$ cat src/rtl/muldiv_pkg.sv
// Shared encodings and sizing for the iterative multiply/divide unit.
// Latency: n/a (types and constants only).
// Backpressure: n/a.
package muldiv_pkg;

  // Operation encoding: bit1 = divide, bit0 = signed
  localparam logic [1:0] OP_MULTU = 2'b00;
  localparam logic [1:0] OP_MULT  = 2'b01;
  localparam logic [1:0] OP_DIVU  = 2'b10;
  localparam logic [1:0] OP_DIV   = 2'b11;

  typedef enum logic [1:0] {
    IDLE = 2'd0,
    RUN  = 2'd1,
    DONE = 2'd2
  } state_t;

  localparam int MD_WIDTH = 32;

  // Iteration counter must hold 0..WIDTH-1 with one bit of headroom
  function automatic int cnt_w(input int w);
    return $clog2(w) + 1;
  endfunction

  localparam int CNT_W = cnt_w(MD_WIDTH);

endpackage

$ cat src/rtl/muldiv_datapath.sv
// Shift/add multiply and restoring divide engine with optional sign fixup (MULDIV_SIGNED_EN).
// Latency: one step per i_step; results are combinational from the accumulator.
// Backpressure: none; the sequencer decides when to load, step and commit.
module muldiv_datapath
  import muldiv_pkg::*;
#(
  parameter int W = 32
) (
  input  logic         clk,
  input  logic         i_rst,
  input  logic         i_load,
  input  logic         i_step,
  input  logic [1:0]   i_op,
  input  logic [W-1:0] i_a,
  input  logic [W-1:0] i_b,
  output logic         o_dz_now,
  output logic         o_dz,
  output logic [W-1:0] o_hi,
  output logic [W-1:0] o_lo
);

  // Accumulator: product {hi,lo} for multiply, {remainder, dividend/quotient} for divide
  logic [2*W-1:0] r_acc;
  logic [W-1:0]   r_opnd;
  logic           r_is_div;
  logic           r_dz;

  logic           w_is_div;
  logic           w_dz;
  logic [W-1:0]   w_ld_a;
  logic [W-1:0]   w_ld_b;
  logic [W:0]     w_sum;
  logic [W:0]     w_rem_sh;
  logic           w_ge;
  logic [W-1:0]   w_diff;
  logic [2*W-1:0] w_mul_nxt;
  logic [2*W-1:0] w_div_nxt;
  logic [2*W-1:0] w_prod;
  logic [W-1:0]   w_quo;
  logic [W-1:0]   w_rem;

  assign w_is_div = (i_op == OP_DIVU) || (i_op == OP_DIV);
  assign w_dz     = w_is_div && (i_b == '0);
  assign o_dz_now = w_dz;
  assign o_dz     = r_dz;

`ifdef MULDIV_SIGNED_EN
  logic w_sgn;
  logic w_a_neg;
  logic w_b_neg;
  logic r_neg_q;
  logic r_neg_r;
  assign w_sgn   = (i_op == OP_MULT) || (i_op == OP_DIV);
  assign w_a_neg = w_sgn && i_a[W-1];
  assign w_b_neg = w_sgn && i_b[W-1];
  // Iterate on magnitudes; signs are re-applied when the result is read
  assign w_ld_a  = w_a_neg ? (~i_a + 1'b1) : i_a;
  assign w_ld_b  = w_b_neg ? (~i_b + 1'b1) : i_b;
`else
  assign w_ld_a  = i_a;
  assign w_ld_b  = i_b;
`endif

  // Multiply step: add multiplicand to upper half when LSB set, then shift right
  assign w_sum     = {1'b0, r_acc[2*W-1:W]} + (r_acc[0] ? {1'b0, r_opnd} : {(W+1){1'b0}});
  assign w_mul_nxt = {w_sum, r_acc[W-1:1]};

  // Divide step: shift next dividend bit into remainder, subtract divisor if it fits.
  // The remainder stays below the divisor, so the kept value always fits in W bits.
  assign w_rem_sh  = r_acc[2*W-1:W-1];
  assign w_ge      = (w_rem_sh >= {1'b0, r_opnd});
  assign w_diff    = w_rem_sh[W-1:0] - r_opnd;
  assign w_div_nxt = {(w_ge ? w_diff : w_rem_sh[W-1:0]), r_acc[W-2:0], w_ge};

  // Operand load on an accepted request, then one iteration per step
  always_ff @(posedge clk) begin
    if (i_rst) begin
      r_acc    <= '0;
      r_opnd   <= '0;
      r_is_div <= 1'b0;
      r_dz     <= 1'b0;
`ifdef MULDIV_SIGNED_EN
      r_neg_q  <= 1'b0;
      r_neg_r  <= 1'b0;
`endif
    end else if (i_load) begin
      r_is_div <= w_is_div;
      r_dz     <= w_dz;
      if (w_dz) begin
        // Divide-by-zero result preloaded: hi = raw dividend, lo = all ones
        r_acc  <= {i_a, {W{1'b1}}};
        r_opnd <= '0;
      end else if (w_is_div) begin
        r_acc  <= {{W{1'b0}}, w_ld_a};
        r_opnd <= w_ld_b;
      end else begin
        r_acc  <= {{W{1'b0}}, w_ld_b};
        r_opnd <= w_ld_a;
      end
`ifdef MULDIV_SIGNED_EN
      r_neg_q  <= !w_dz && (w_a_neg ^ w_b_neg);
      r_neg_r  <= !w_dz && w_a_neg;
`endif
    end else if (i_step) begin
      r_acc <= r_is_div ? w_div_nxt : w_mul_nxt;
    end
  end

`ifdef MULDIV_SIGNED_EN
  // Product/quotient negated when signs differ; remainder follows the dividend
  assign w_prod = r_neg_q ? (~r_acc + 1'b1) : r_acc;
  assign w_quo  = r_neg_q ? (~r_acc[W-1:0] + 1'b1) : r_acc[W-1:0];
  assign w_rem  = r_neg_r ? (~r_acc[2*W-1:W] + 1'b1) : r_acc[2*W-1:W];
`else
  assign w_prod = r_acc;
  assign w_quo  = r_acc[W-1:0];
  assign w_rem  = r_acc[2*W-1:W];
`endif

  assign o_hi = r_is_div ? w_rem : w_prod[2*W-1:W];
  assign o_lo = r_is_div ? w_quo : w_prod[W-1:0];

endmodule

$ cat src/rtl/muldiv_sequencer.sv
// Iterative MULT/MULTU/DIV/DIVU sequencer owning HI/LO; signed ops built only with MULDIV_SIGNED_EN.
// Latency: start accepted at edge N -> done pulse and new HI/LO after edge N+WIDTH+1 (N+1 on divide by zero).
// Backpressure: busy/stall_hilo high in RUN and DONE; start ignored while busy, cancel aborts without commit.
module muldiv_sequencer
  import muldiv_pkg::*;
#(
  parameter int WIDTH = MD_WIDTH
) (
  input  logic             CLK,
  input  logic             RST,
  input  logic             start,
  input  logic [1:0]       op,
  input  logic [WIDTH-1:0] src_a,
  input  logic [WIDTH-1:0] src_b,
  input  logic             cancel,
  output logic             busy,
  output logic             stall_hilo,
  output logic             done,
  output logic             div_zero,
  output logic [WIDTH-1:0] hi,
  output logic [WIDTH-1:0] lo
);

  localparam int CW = (WIDTH == MD_WIDTH) ? CNT_W : cnt_w(WIDTH);

  state_t           r_state;
  logic [CW-1:0]    r_cnt;
  logic [WIDTH-1:0] r_hi;
  logic [WIDTH-1:0] r_lo;
  logic             r_busy;
  logic             r_done;
  logic             r_div_zero;

  logic             w_accept;
  logic             w_step;
  logic             w_dz_now;
  logic             w_dz;
  logic [WIDTH-1:0] w_res_hi;
  logic [WIDTH-1:0] w_res_lo;

  // A flush in the same cycle as a request wins over the request
  assign w_accept = (r_state == IDLE) && start && !cancel;
  assign w_step   = (r_state == RUN) && !cancel;

  muldiv_datapath #(
    .W (WIDTH)
  ) u_dp (
    .clk      (CLK),
    .i_rst    (RST),
    .i_load   (w_accept),
    .i_step   (w_step),
    .i_op     (op),
    .i_a      (src_a),
    .i_b      (src_b),
    .o_dz_now (w_dz_now),
    .o_dz     (w_dz),
    .o_hi     (w_res_hi),
    .o_lo     (w_res_lo)
  );

  // Sequencer FSM: iteration count, cancel handling and the HI/LO commit
  always_ff @(posedge CLK) begin
    if (RST) begin
      r_state    <= IDLE;
      r_cnt      <= '0;
      r_hi       <= '0;
      r_lo       <= '0;
      r_busy     <= 1'b0;
      r_done     <= 1'b0;
      r_div_zero <= 1'b0;
    end else begin
      r_done <= 1'b0;
      case (r_state)
        IDLE: begin
          if (w_accept) begin
            r_cnt      <= '0;
            r_busy     <= 1'b1;
            r_div_zero <= 1'b0;
            r_state    <= w_dz_now ? DONE : RUN;
          end
        end
        RUN: begin
          if (cancel) begin
            r_state <= IDLE;
            r_busy  <= 1'b0;
          end else if (r_cnt == CW'(WIDTH - 1)) begin
            r_state <= DONE;
          end else begin
            r_cnt <= r_cnt + 1'b1;
          end
        end
        DONE: begin
          // Commit at the end of DONE so a flush here still leaves HI/LO untouched
          r_state <= IDLE;
          r_busy  <= 1'b0;
          if (!cancel) begin
            r_hi   <= w_res_hi;
            r_lo   <= w_res_lo;
            r_done <= 1'b1;
            if (w_dz) r_div_zero <= 1'b1;
          end
        end
        default: begin
          r_state <= IDLE;
          r_busy  <= 1'b0;
        end
      endcase
    end
  end

  assign busy       = r_busy;
  assign stall_hilo = r_busy;
  assign done       = r_done;
  assign div_zero   = r_div_zero;
  assign hi         = r_hi;
  assign lo         = r_lo;

endmodule
$ cat config.mk
export PLATFORM = ihp-sg13g2
export DESIGN_NAME = muldiv_sequencer
export DESIGN_NICKNAME = d
export VERILOG_FILES = /design/src/rtl/muldiv_pkg.sv /design/src/rtl/muldiv_datapath.sv /design/src/rtl/muldiv_sequencer.sv
export SDC_FILE = /design/constraint.sdc
export NUM_CORES = 1
export LEC_CHECK = 0
export CAP_MARGIN = 10
export CORE_ASPECT_RATIO = 2
export CORE_MARGIN = 20
export CORE_UTILIZATION = 60
export CTS_CLUSTER_SIZE = 4
export DETAILED_ROUTE_END_ITERATION = 12
export DONT_BUFFER_PORTS = 1
export PLACE_DENSITY = 0.86
export SLEW_MARGIN = 5
export SYNTH_ARGS = -nofsm -noshare
export SYNTH_HDL_FRONTEND = slang
export SYNTH_HIERARCHICAL = 1
export SYNTH_SLANG_ARGS = --single-unit
$ cat constraint.sdc
create_clock -name CLK -period 3.4 [get_ports CLK]
set_clock_uncertainty 0.15 [all_clocks]
set_input_delay 1.02 -clock CLK [delete_from_list [all_inputs] [get_ports CLK]]
set_output_delay 1.02 -clock CLK [all_outputs]
set_load 0.005 [all_outputs]
After elaboration in Yosys (flattened, before gate mapping) --
Index checks and enable logic that the tools add are counted.
Storage, ports and cells: logic and storage cells 72, register bits 173, output and inout bits 68, bits of input ports 70
Cells by class: $lt $le $gt $ge 1, bitwise logic cells 2, reduce and logical (&&, ||, !) cells 17, mux-type cells 26, add/subtract/negate cells 3, eq/ne operators 12
Operators with widths (count):
- 64-bit two-way mux | 4
- 32-bit two-way mux | 5
- 32-bit by 33-bit adder with 33-bit output | 1
- 33-bit by 32-bit greater-or-equal comparator with 1-bit output | 1
- 32-bit logical NOT | 1
- 32-bit subtractor | 1
- 6-bit two-way mux | 3
- 6-bit one-hot mux with 2 select lines | 1
- 2-bit two-way mux | 4
- 2-bit inequality test (second input constant) | 4
- 4-bit AND reduction | 2
- 6-bit by 1-bit adder with 6-bit output (second input constant) | 1
- 2-bit == test (second input constant) | 3
- 6-bit by 5-bit == test with 1-bit output (second input constant) | 1
- 1-bit two-way mux | 6
- 2-bit AND reduction | 3
- 2-bit nonzero test | 3
- 1-bit logical AND | 4
- 2-bit by 1-bit inequality test with 1-bit output (second input constant) | 2
- 1-bit one-hot mux with 2 select lines | 2
- 2-bit one-hot mux with 2 select lines | 1
- 3-bit by 2-bit inequality test with 1-bit output (second input constant) | 1
- 2-bit by 1-bit == test with 1-bit output (second input constant) | 1
- 2-bit logical NOT | 1
- 4 further kinds | 5

Longest topological paths before layout --
Gate-level depths: netlist (run 1).
depth after elaboration 6, mapped depth 18, depth with buffers taken out 12

Cells and area by module --
Netlist (run 1), hierarchy kept.
Modules (own cells, without submodules):
- muldiv_datapath | area each 20314.9 µm², instances 1, seq. area each 4800.9 µm², cells each 1674
- muldiv_sequencer | area each 5900.3 µm², instances 1, seq. area each 3674.2 µm², cells each 345

Worst setup path after synthesis (run 1) --
OpenSTA, ideal clock, no wires.
path kind input -> register, start input port op[1], end register u_dp.r_acc[52], path slack 0.805 ns, library setup time 0.118 ns, arrival 2.327 ns, path buffers 3, required time 3.132 ns, cell stages on the path 12, path through buf_1 > inv_1 > nor4_1 > nand4_1 > nor4_1 > buf_1 > and2_1 > buf_1 > a21o_1 > nor4_1 > nor4_1 > and3_1
Between the ends: longest elaborated chain between the ends 5, elaborated cells on any way between the ends 6, classes of those cells eq/ne (2); mux (2); reduce/logical (2)
Ends and longest elaborated chain:
- start: declaration | line muldiv_sequencer.sv:12 | input logic [1:0] op,
- 2-bit == test | line muldiv_datapath.sv:42 | assign w_is_div = (i_op == OP_DIVU) || (i_op == OP_DIV);
- 1-bit logical OR * | line muldiv_datapath.sv:42
- 1-bit logical AND * | line muldiv_datapath.sv:43 | assign w_dz = w_is_div && (i_b == '0);
- 64-bit two-way mux * | line muldiv_datapath.sv:89 | if (w_dz) begin
- 64-bit two-way mux * | line muldiv_datapath.sv:86 | end else if (i_load) begin
- end signal: assignment | line muldiv_datapath.sv:91 | r_acc <= {i_a, {W{1'b1}}};
- end signal: assignment | line muldiv_datapath.sv:94 | r_acc <= {{W{1'b0}}, w_ld_a};
- end signal: assignment | line muldiv_datapath.sv:97 | r_acc <= {{W{1'b0}}, w_ld_b};
- end: declaration | line muldiv_datapath.sv:23 | logic [2*W-1:0] r_acc;
Every way passes the cells marked *; elsewhere a longest branch is shown, timed or not. A chain may end at the register's enable or synchronous reset.

Worst setup path after layout (run 1) --
start register u_dp.r_acc[0], end register u_dp.r_acc[63]
Between the ends: longest elaborated chain between the ends 5
Ends and longest elaborated chain:
- 32-bit two-way mux | line muldiv_datapath.sv:65 | assign w_sum = {1'b0, r_acc[2*W-1:W]} + (r_acc[0] ? {1'b0, r_opnd} : {(W+1){1'b0}});
- 32-bit by 33-bit adder with 33-bit output | line muldiv_datapath.sv:65
- 64-bit two-way mux | line muldiv_datapath.sv:105 | r_acc <= r_is_div ? w_div_nxt : w_mul_nxt;
- 64-bit two-way mux | line muldiv_datapath.sv:104 | end else if (i_step) begin
- 64-bit two-way mux | line muldiv_datapath.sv:86
Every way passes these cells. The select of a mux whose other input is x is not followed.

==> flow_metrics.tcl, run 1 <==
set metrics [dict create \
    final_area_um2 28800 \
    metal4_usage 0.0441 \
    r2r_start "u_dp/r_acc[0]" \
    swShare 0.215 \
    metal2_usage 0.401 \
    cts_tree "built" \
    portBuffers 0 \
    setup_slack_ns 0.429 \
    taps 0 \
    slew_headroom 0.824 \
    startpoint_type "flop" \
    tns_ns 0 \
    synth_area_per_cell_um2 13.0 \
    synthDistinctLibCells 40 \
    final_util 0.671 \
    crit_start "u_dp/r_acc[0]" \
    cts.sinks 173 \
    status "finished with violations" \
    drtAntennaViolNets 0 \
    dp.cells 2150 \
    synth_warnings 4 \
    r2r_slack_ns 0.43 \
    max_cap_viol_count 0 \
    p_per_area_nw_per_um2 234 \
    cts_setup_buffers 0 \
    die_width_um 188 \
    grt_overflow 0 \
    groute.layer.metal3.usage 0.172 \
    dp_hpwl_um 54800 \
    r2r_cells 15 \
    cp_max_fo 8 \
    cts_hold_buf 0 \
    comb_power_share 0.129 \
    slew_viol_final 0 \
    vias 15900 \
    worstHoldStart "hi[6]" \
    cts_buffers 49 \
    avgRoutedWirePerCell_um 31.5 \
    stdcell_count 2212 \
    ys_ff_latch 173 \
    grt_pass1_vias 13900 \
    clkSlewWorstSetupHoldPaths_ns 0.02 \
    pre_cts_slack_ns 0.353 \
    worstSetupPathType "reg -> reg" \
    htreeDepth 5 \
    peakVddDrop_mv 4.92 \
    core-area_um2 42900 \
    io_pins 138 \
    hold_path_class "reg -> reg" \
    n_fill_cell 2168 \
    final_common_cell "nand2_1" \
    endpoint_kind "flop" \
    leakage_uw 1.03 \
    switchingPower_uw 1450 \
    diodes 0 \
    period_minus_slack_ns 2.97 \
    grt_pass1_wl_um 104000 \
    ctsResizeCount 0 \
    r2r_end "u_dp/r_acc[63]" \
    worst_slew_pin_slew_ns 0.442 \
    antenna_found_initial 0 \
    drcViolationCount 0 \
    busiest_layer "Metal2" \
    gp_congestion 0.538 \
    layout.nets 2271 \
    cts_root_buffer "buf_16" \
    synth_area_leaders "dfrbpq_1 32%, nand2_1 9.2%, o21ai_1 6.6%" \
    fp.dieArea_um2 63000 \
    finalCritPeriodShare 0.874 \
    drtIter0Drc 1969 \
    ys_seq_area_frac 0.323 \
    place_area_um2 26500 \
    layout_common_cells "332 x nand2_1, 190 x o21ai_1, 177 x a21oi_1" \
    drive_above_1_share 0.0366 \
    clk_latency_ns 0.30 \
    pwr-share-seq 0.435 \
    synthCells 2019 \
    yosys.area.top_type "dfrbpq_1" \
    setup_viol 0 \
    initial_core_util 0.611 \
    critPathRequiredTime_ns 3.40 \
    rows 77 \
    drv_fanout 1 \
    hold_violations 0 \
    clk_path_buf_depth 3 \
    yosysTopAreaCellShare 0.323 \
    first_pass_iters 5 \
    fmax_mhz 337 \
    netlist_area_um2 26200 \
    grt_max_degree 171 \
    failed_checks "max-fanout violations" \
    totalWireLength_um 69600 \
    cp.arrival_ns 2.97 \
    clockPowerShare 0.436 \
    min_path_cells 2 \
    routed_via_density 7.19 \
    area_growth_pct 9.77 \
    rsz0062_at_grt "false" \
    hold_path_end "hi[6]" \
    p_int_uw 5290 \
    grtUsageTotal 0.146 \
    die-height_um 336 \
]
## cell families (layout without fill, tap and decap cells)
| logic type | after synthesis | after routing | synth area share |
|---|---|---|---|
| AO/OA/AOI/OAI | 493 | 493 | 0.191 |
| flip-flops | 173 | 173 | 0.323 |
| other | 2 | 173 | 0.000554 |
| buffers and inverters | 284 | 306 | 0.102 |
| AND/OR/NAND/NOR | 926 | 926 | 0.300 |
| XOR/XNOR | 105 | 105 | 0.0581 |
| multiplexers | 36 | 36 | 0.0249 |
## worst max-delay path by stage
stage                      to  slack (ns)  cells after the start
3_3_place_gp   u_dp/r_acc[52]        0.36                      9
4_1_cts        u_dp/r_acc[58]        0.49                     13
5_1_grt        u_dp/r_acc[58]        0.22                     13
6_report       u_dp/r_acc[63]        0.43                     15
3_5_place_dp   u_dp/r_acc[52]        0.35                      9
2_1_floorplan  u_dp/r_acc[52]        0.80                     12
## metrics by stage
stage	hold slack [ns]	power [µW]
floorplan	0.121	3670
global placement	0.143	3750
detailed placement	0.156	3780
CTS	0.162	6710
global route	0.181	6920
finish	0.157	6730
## final cells by class
| class | instances | area [µm²] | share of cell area |
|---|---|---|---|
| Clock inverter | 13 | 70.8 | 0.00246 |
| Sequential cell | 173 | 8480 | 0.294 |
| Timing Repair Buffer | 182 | 1360 | 0.0472 |
| Inverter | 62 | 343 | 0.0119 |
| Tie cell | 173 | 1260 | 0.0436 |
| Multi-Input combinational cell | 1560 | 15100 | 0.523 |
| Clock buffer | 49 | 2220 | 0.0772 |
## synthesized netlist by cell type (all sizes together)
library cell  instances
nor2b                42
a21o                 22
xor2                 29
or2                  18
mux2                 36
a21oi               181
or4                  11
nor4                 31
nor3                 81
nor2                175
nand3b                7
nand2b               72
nand2               333
tiehi                 2
nand4                27
dfrbpq              173
a221oi               70
o21ai               190
xnor2                76
and2                 36
a22oi                30
buf                 222
inv                  62
and4                  4
and3                 12
nand3                70
or3                   7
## state kept, by name, summed over array words and instances (netlist names)
name / count
busy: 1
div_zero: 1
done: 1
hi: 32
lo: 32
r_cnt: 6
r_state: 2
u_dp/o_dz: 1
u_dp/r_acc: 64
u_dp/r_is_div: 1
u_dp/r_opnd: 32
## power by group through the flow
stage          clock, µW  combinational, µW  sequential (µW)
3_5_place_dp           0                830             2950
6_report            2940                866             2930
4_1_cts             2940                841             2930
3_3_place_gp           0                804             2940
2_1_floorplan          0                773             2900
5_1_grt             3040                939             2940
## routing by layer
metal | vias up | wire length (µm)
Metal5 | - | 154
Metal4 | 28 | 13300
Metal3 | 1469 | 24200
Metal2 | 7183 | 31900
Metal1 | 7231 | -
## critical path, stage by stage, from the launching register on
cell	delay [ns]
dfrbpq_1	0.25
buf_2	0.19
buf_1	0.18
and3_1	0.15
or4_1	0.14
o21ai_1	0.10
a221oi_1	0.18
o21ai_1	0.12
buf_1	0.18
nor3_2	0.14
nor2_1	0.11
a221oi_1	0.36
o21ai_1	0.24
or2_1	0.19
nand3_1	0.05
nand4_1	0.12
(Power assumes the default switching activity.)
==> run 2, diff against run 1 <==
--- a/config.mk
+++ b/config.mk
@@ -6,7 +6,6 @@
 export NUM_CORES = 1
 export LEC_CHECK = 0
 export CAP_MARGIN = 10
-export CORE_ASPECT_RATIO = 2
 export CORE_MARGIN = 20
 export CORE_UTILIZATION = 60
 export CTS_CLUSTER_SIZE = 4
==> flow_metrics.tcl, run 2 (synthesized netlist as in run 1, its figures left out) <==
set metrics [dict create \
    p_per_area_nw_per_um2 211 \
    clk_path_buf_depth 3 \
    drtAntennaViolNets 0 \
    period_minus_slack_ns 3.07 \
    slew_viol_final 0 \
    final_common_cell "nand2_1" \
    multiInputGateArea_um2 15100 \
    setup_viol 0 \
    grt_pass1_wl_um 98000 \
    io_pins 138 \
    status "finished with violations" \
    antenna_found_initial 0 \
    path_depth 14 \
    die_width_um 249 \
    drtIter0Drc 1466 \
    clkSlewWorstSetupHoldPaths_ns 0.03 \
    crit_slowest_cell "o21ai_1" \
    drive_above_1_share 0.0363 \
    peakVddDrop_mv 7.80 \
    gp_congestion 0.553 \
    cts.sinks 173 \
    startpoint_type "flop" \
    cpPeakStageDelay_ns 0.30 \
    core-area_um2 42600 \
    area_growth_pct 6.73 \
    cp_max_fo 8 \
    fmax_mhz 326 \
    critPathRequiredTime_ns 3.49 \
    fp.dieArea_um2 62000 \
    taps 0 \
    slew_headroom 0.822 \
    routed_via_density 6.91 \
    busiest_layer "Metal2" \
    cts_buffers 49 \
    cts_root_buffer "buf_8" \
    grt_pass1_vias 14300 \
    final_util 0.657 \
    cts_setup_buffers 0 \
    finalCritPeriodShare 0.903 \
    metal4_usage 0.0233 \
    dp.cells 2141 \
    metal2_usage 0.333 \
    stdcell_count 2205 \
    die-height_um 249 \
    ctsResizeCount 0 \
    initial_core_util 0.615 \
    rows 54 \
    cts_hold_buf 0 \
    htreeDepth 5 \
    cp.arrival_ns 3.16 \
    min_path_cells 2 \
    n_fill_cell 2148 \
    endpoint_kind "flop" \
    hold_path_class "reg -> reg" \
    layout.nets 2264 \
    grt_max_degree 171 \
    leakage_uw 1.05 \
    largest_reg_flops 64 \
    hold_violations 0 \
    worst_slew_pin_slew_ns 0.447 \
    diodes 0 \
    largest_register "u_dp/r_acc" \
    cp_num_buf_inv 2 \
    r2r_cells 14 \
    clk_latency_ns 0.40 \
    avgRoutedWirePerCell_um 29.2 \
    portBuffers 0 \
    finalPower_uw 5900 \
    cts_tree "built" \
    grtUsageTotal 0.135 \
    drcViolationCount 0 \
    worstSetupPathType "reg -> reg" \
    path_cells "buf_1, nand2b_1, nand4_1, nand2_1, a221oi_1, o21ai_1, a21oi_2, nor4_2, or3_2, buf_1, nor3_1, xor2_1, o21ai_1, a221oi_1" \
    rsz0062_at_grt "false" \
    final-seq-area_um2 8480 \
    first_pass_iters 5 \
    dp_hpwl_um 50100 \
    cp_top_family "simple AND/OR/NAND/NOR gates" \
    groute.layer.metal3.usage 0.201 \
    layout_common_cells "332 x nand2_1, 190 x o21ai_1, 177 x a21oi_1" \
    grt_overflow 0 \
    totalWireLength_um 64400 \
    failed_checks "max-fanout violations" \
    tns_ns 0 \
    vias 15200 \
    max_cap_viol_count 0 \
    drv_fanout 1 \
]
## run 2: cell count changes in the layout (fill, tap and decap cells not counted)
cell and delta:
buf_1 -6, buf_4 -2, buf_16 -33, buf_2 +2, buf_8 +32
## run 2: area by class of cell
class                           count  share of cell area
Tie cell                          173              0.0449
Clock buffer                       49              0.0538
Timing Repair Buffer              175              0.0458
Sequential cell                   173               0.303
Multi-Input combinational cell   1560               0.538
Clock inverter                     13             0.00253
Inverter                           62              0.0123
## run 2: final timing paths
kind | start | end | slack, ns
hold / removal | r_cnt[5] | r_cnt[5] | 0.15
setup reg to reg | u_dp/r_opnd[7] | u_dp/r_acc[34] | 0.33
hold reg to reg | r_cnt[5] | r_cnt[5] | 0.15
setup / recovery | u_dp/r_opnd[7] | u_dp/r_acc[34] | 0.33
## run 2: metrics by stage
stage	hold WS (ns)	worst slack (ns)	area, µm²
finish	0.154	0.330	28000
global route	0.0450	0.0157	28000
CTS	0.154	0.271	28000
global placement	0.143	0.460	26400
floorplan	0.121	0.805	27500
detailed placement	0.144	0.302	26400
## run 2: worst register-to-register path, stage by stage, from the launching register on
cell	delay, ns
dfrbpq_1	0.21
buf_1	0.19
nand2b_1	0.14
nand4_1	0.22
nand2_1	0.10
a221oi_1	0.15
o21ai_1	0.30
a21oi_2	0.19
nor4_2	0.27
or3_2	0.27
buf_1	0.25
nor3_1	0.12
xor2_1	0.11
o21ai_1	0.08
a221oi_1	0.18
## run 2: report_power, final
group	switching [µW]	internal, µW
combinational	530	322
sequential	68.9	2850
clock	718	1410
total	1320	4580
## run 2: per-layer routing
| metal | wire (µm) | share of wire |
|---|---|---|
| Metal5 | 278 | 0.0043 |
| Metal2 | 29200 | 0.45 |
| Metal4 | 8100 | 0.13 |
| Metal3 | 26800 | 0.42 |
==> run 3, diff against run 2 <==
--- a/config.mk
+++ b/config.mk
@@ -11,7 +11,7 @@
 export CTS_CLUSTER_SIZE = 4
 export DETAILED_ROUTE_END_ITERATION = 12
 export DONT_BUFFER_PORTS = 1
-export PLACE_DENSITY = 0.86
+export PLACE_DENSITY = 0.77
 export SLEW_MARGIN = 5
 export SYNTH_ARGS = -nofsm -noshare
 export SYNTH_HDL_FRONTEND = slang
==> constraint.sdc (replaced) <==
create_clock -name CLK -period 3.1 [get_ports CLK]
set_clock_uncertainty 0.15 [all_clocks]
set_input_delay 0.93 -clock CLK [delete_from_list [all_inputs] [get_ports CLK]]
set_output_delay 0.93 -clock CLK [all_outputs]
set_load 0.005 [all_outputs]
==> flow_metrics.tcl, run 3 (synthesized netlist as in run 1, its figures left out) <==
set metrics [dict create \
    area_growth_pct 7.33 \
    worstSetupPathType "reg -> reg" \
    initial_core_util 0.615 \
    pwr-share-seq 0.495 \
    layout.nets 2279 \
    routed_via_density 6.76 \
    finalPower_uw 6470 \
    setup_slack_ns 0.229 \
    switchingPower_uw 1440 \
    rsz0062_at_grt "false" \
    status "finished with violations" \
    dp_hpwl_um 49400 \
    final-seq-area_um2 8480 \
    htreeDepth 5 \
    tns_ns 0 \
    drv_fanout 1 \
    peakVddDrop_mv 4.99 \
    fmax_mhz 348 \
    pre_cts_slack_ns 0.198 \
    vias 15000 \
    n_fill_cell 2235 \
    largest_reg_flops 64 \
    clkSlewWorstSetupHoldPaths_ns 0.03 \
    leakage_uw 1.03 \
    die_width_um 249 \
    io_pins 138 \
    max_cap_viol_count 0 \
    ctsResizeCount 0 \
    clk_path_buf_depth 3 \
    layout_common_cells "332 x nand2_1, 190 x o21ai_1, 177 x a21oi_1" \
    largest_register "u_dp/r_acc" \
    cts_tree "built" \
    grtUsageTotal 0.133 \
    hold_violations 0 \
    multiInputGateArea_um2 15100 \
    p_int_uw 5030 \
    slew_headroom 0.840 \
    dp.cells 2154 \
    cp_max_fo 8 \
    cts_setup_buffers 0 \
    endpoint_kind "flop" \
    setup_viol 0 \
    p_per_area_nw_per_um2 230 \
    grt_max_degree 171 \
    clockPowerShare 0.362 \
    drcViolationCount 0 \
    fp.dieArea_um2 62000 \
    clk_latency_ns 0.39 \
    cts_root_buffer "buf_8" \
    portBuffers 0 \
    highest_layer "Metal5" \
    drive_above_1_share 0.0410 \
    cts_buffers 49 \
    totalWireLength_um 63400 \
    startpoint_type "flop" \
    final_util 0.660 \
    antenna_found_initial 0 \
    comb_power_share 0.142 \
    rows 54 \
    cts_hold_buf 0 \
    avgRoutedWirePerCell_um 28.6 \
    grt_pass1_vias 14000 \
    cts.sinks 173 \
    finalCritPeriodShare 0.926 \
    gp_congestion 0.551 \
    grt_overflow 0 \
    die-height_um 249 \
    drtAntennaViolNets 0 \
    wl_metal3_um 27800 \
    swShare 0.222 \
    failed_checks "max-fanout violations" \
    critPathRequiredTime_ns 3.18 \
    grt_pass1_wl_um 95900 \
    diodes 0 \
    metal2_length_um 29500 \
    hold_path_class "reg -> reg" \
    wl_metal4_um 5800 \
    cp.arrival_ns 2.95 \
    final_common_cell "nand2_1" \
    worst_slew_pin_slew_ns 0.401 \
    slew_viol_final 0 \
    first_pass_iters 5 \
    drtIter0Drc 1319 \
    taps 0 \
    core-area_um2 42600 \
    stdcell_count 2220 \
    period_minus_slack_ns 2.87 \
]
==> run 3: final cells by class <==
class,count,share of cell area
clock buffer,49,0.0535
clock inverter,13,0.00251
inverter,62,0.0122
multi-input combinational,1560,0.535
sequential,173,0.301
tie,173,0.0446
timing repair buffer,190,0.0511
==> run 3: worst max-delay path, stage by stage (launching register included) <==
cell and delay (ns):
dfrbpq_1 0.26, nor2b_2 0.17, a21oi_2 0.12, a221oi_1 0.22, buf_1 0.20, a21oi_2 0.15, o21ai_1 0.29, a21oi_2 0.17
nor4_2 0.19, or3_2 0.22, buf_4 0.16, nor2_1 0.05, mux2_1 0.14, o21ai_1 0.08, a221oi_1 0.14
==> run 3: layer usage <==
metal | vias to the layer above | global-route usage
Metal3 | 816 | 0.209
Metal4 | 18 | 0.00820
Metal2 | 6915 | 0.326
Metal5 | - | 0
Metal1 | 7251 | -
==> run 3: per-stage QoR <==
stage | instance area, µm² | hold slack (ns)
2_1_floorplan | 27500 | 0.121
3_3_place_gp | 26500 | 0.143
4_1_cts | 28100 | 0.160
5_1_grt | 28100 | 0.170
3_5_place_dp | 26500 | 0.149
6_report | 28100 | 0.157
==> run 3: path summary, 6_finish.rpt <==
path / startpoint / end / slack, ns / cells past startpoint
max: u_dp/r_opnd[0] / u_dp/r_acc[56] / 0.23 / 14
min: r_cnt[5] / r_cnt[5] / 0.16 / 2
max reg2reg: u_dp/r_opnd[0] / u_dp/r_acc[56] / 0.23 / 14
min reg2reg: r_cnt[5] / r_cnt[5] / 0.16 / 2
==> run 3: power by group through the flow <==
stage	clock, µW	combinational [µW]	sequential, µW
after floorplan	0	848	3180
after global placement	0	869	3230
after detailed placement	0	888	3230
after CTS	2360	894	3200
after global routing	2470	1000	3210
final	2350	921	3210
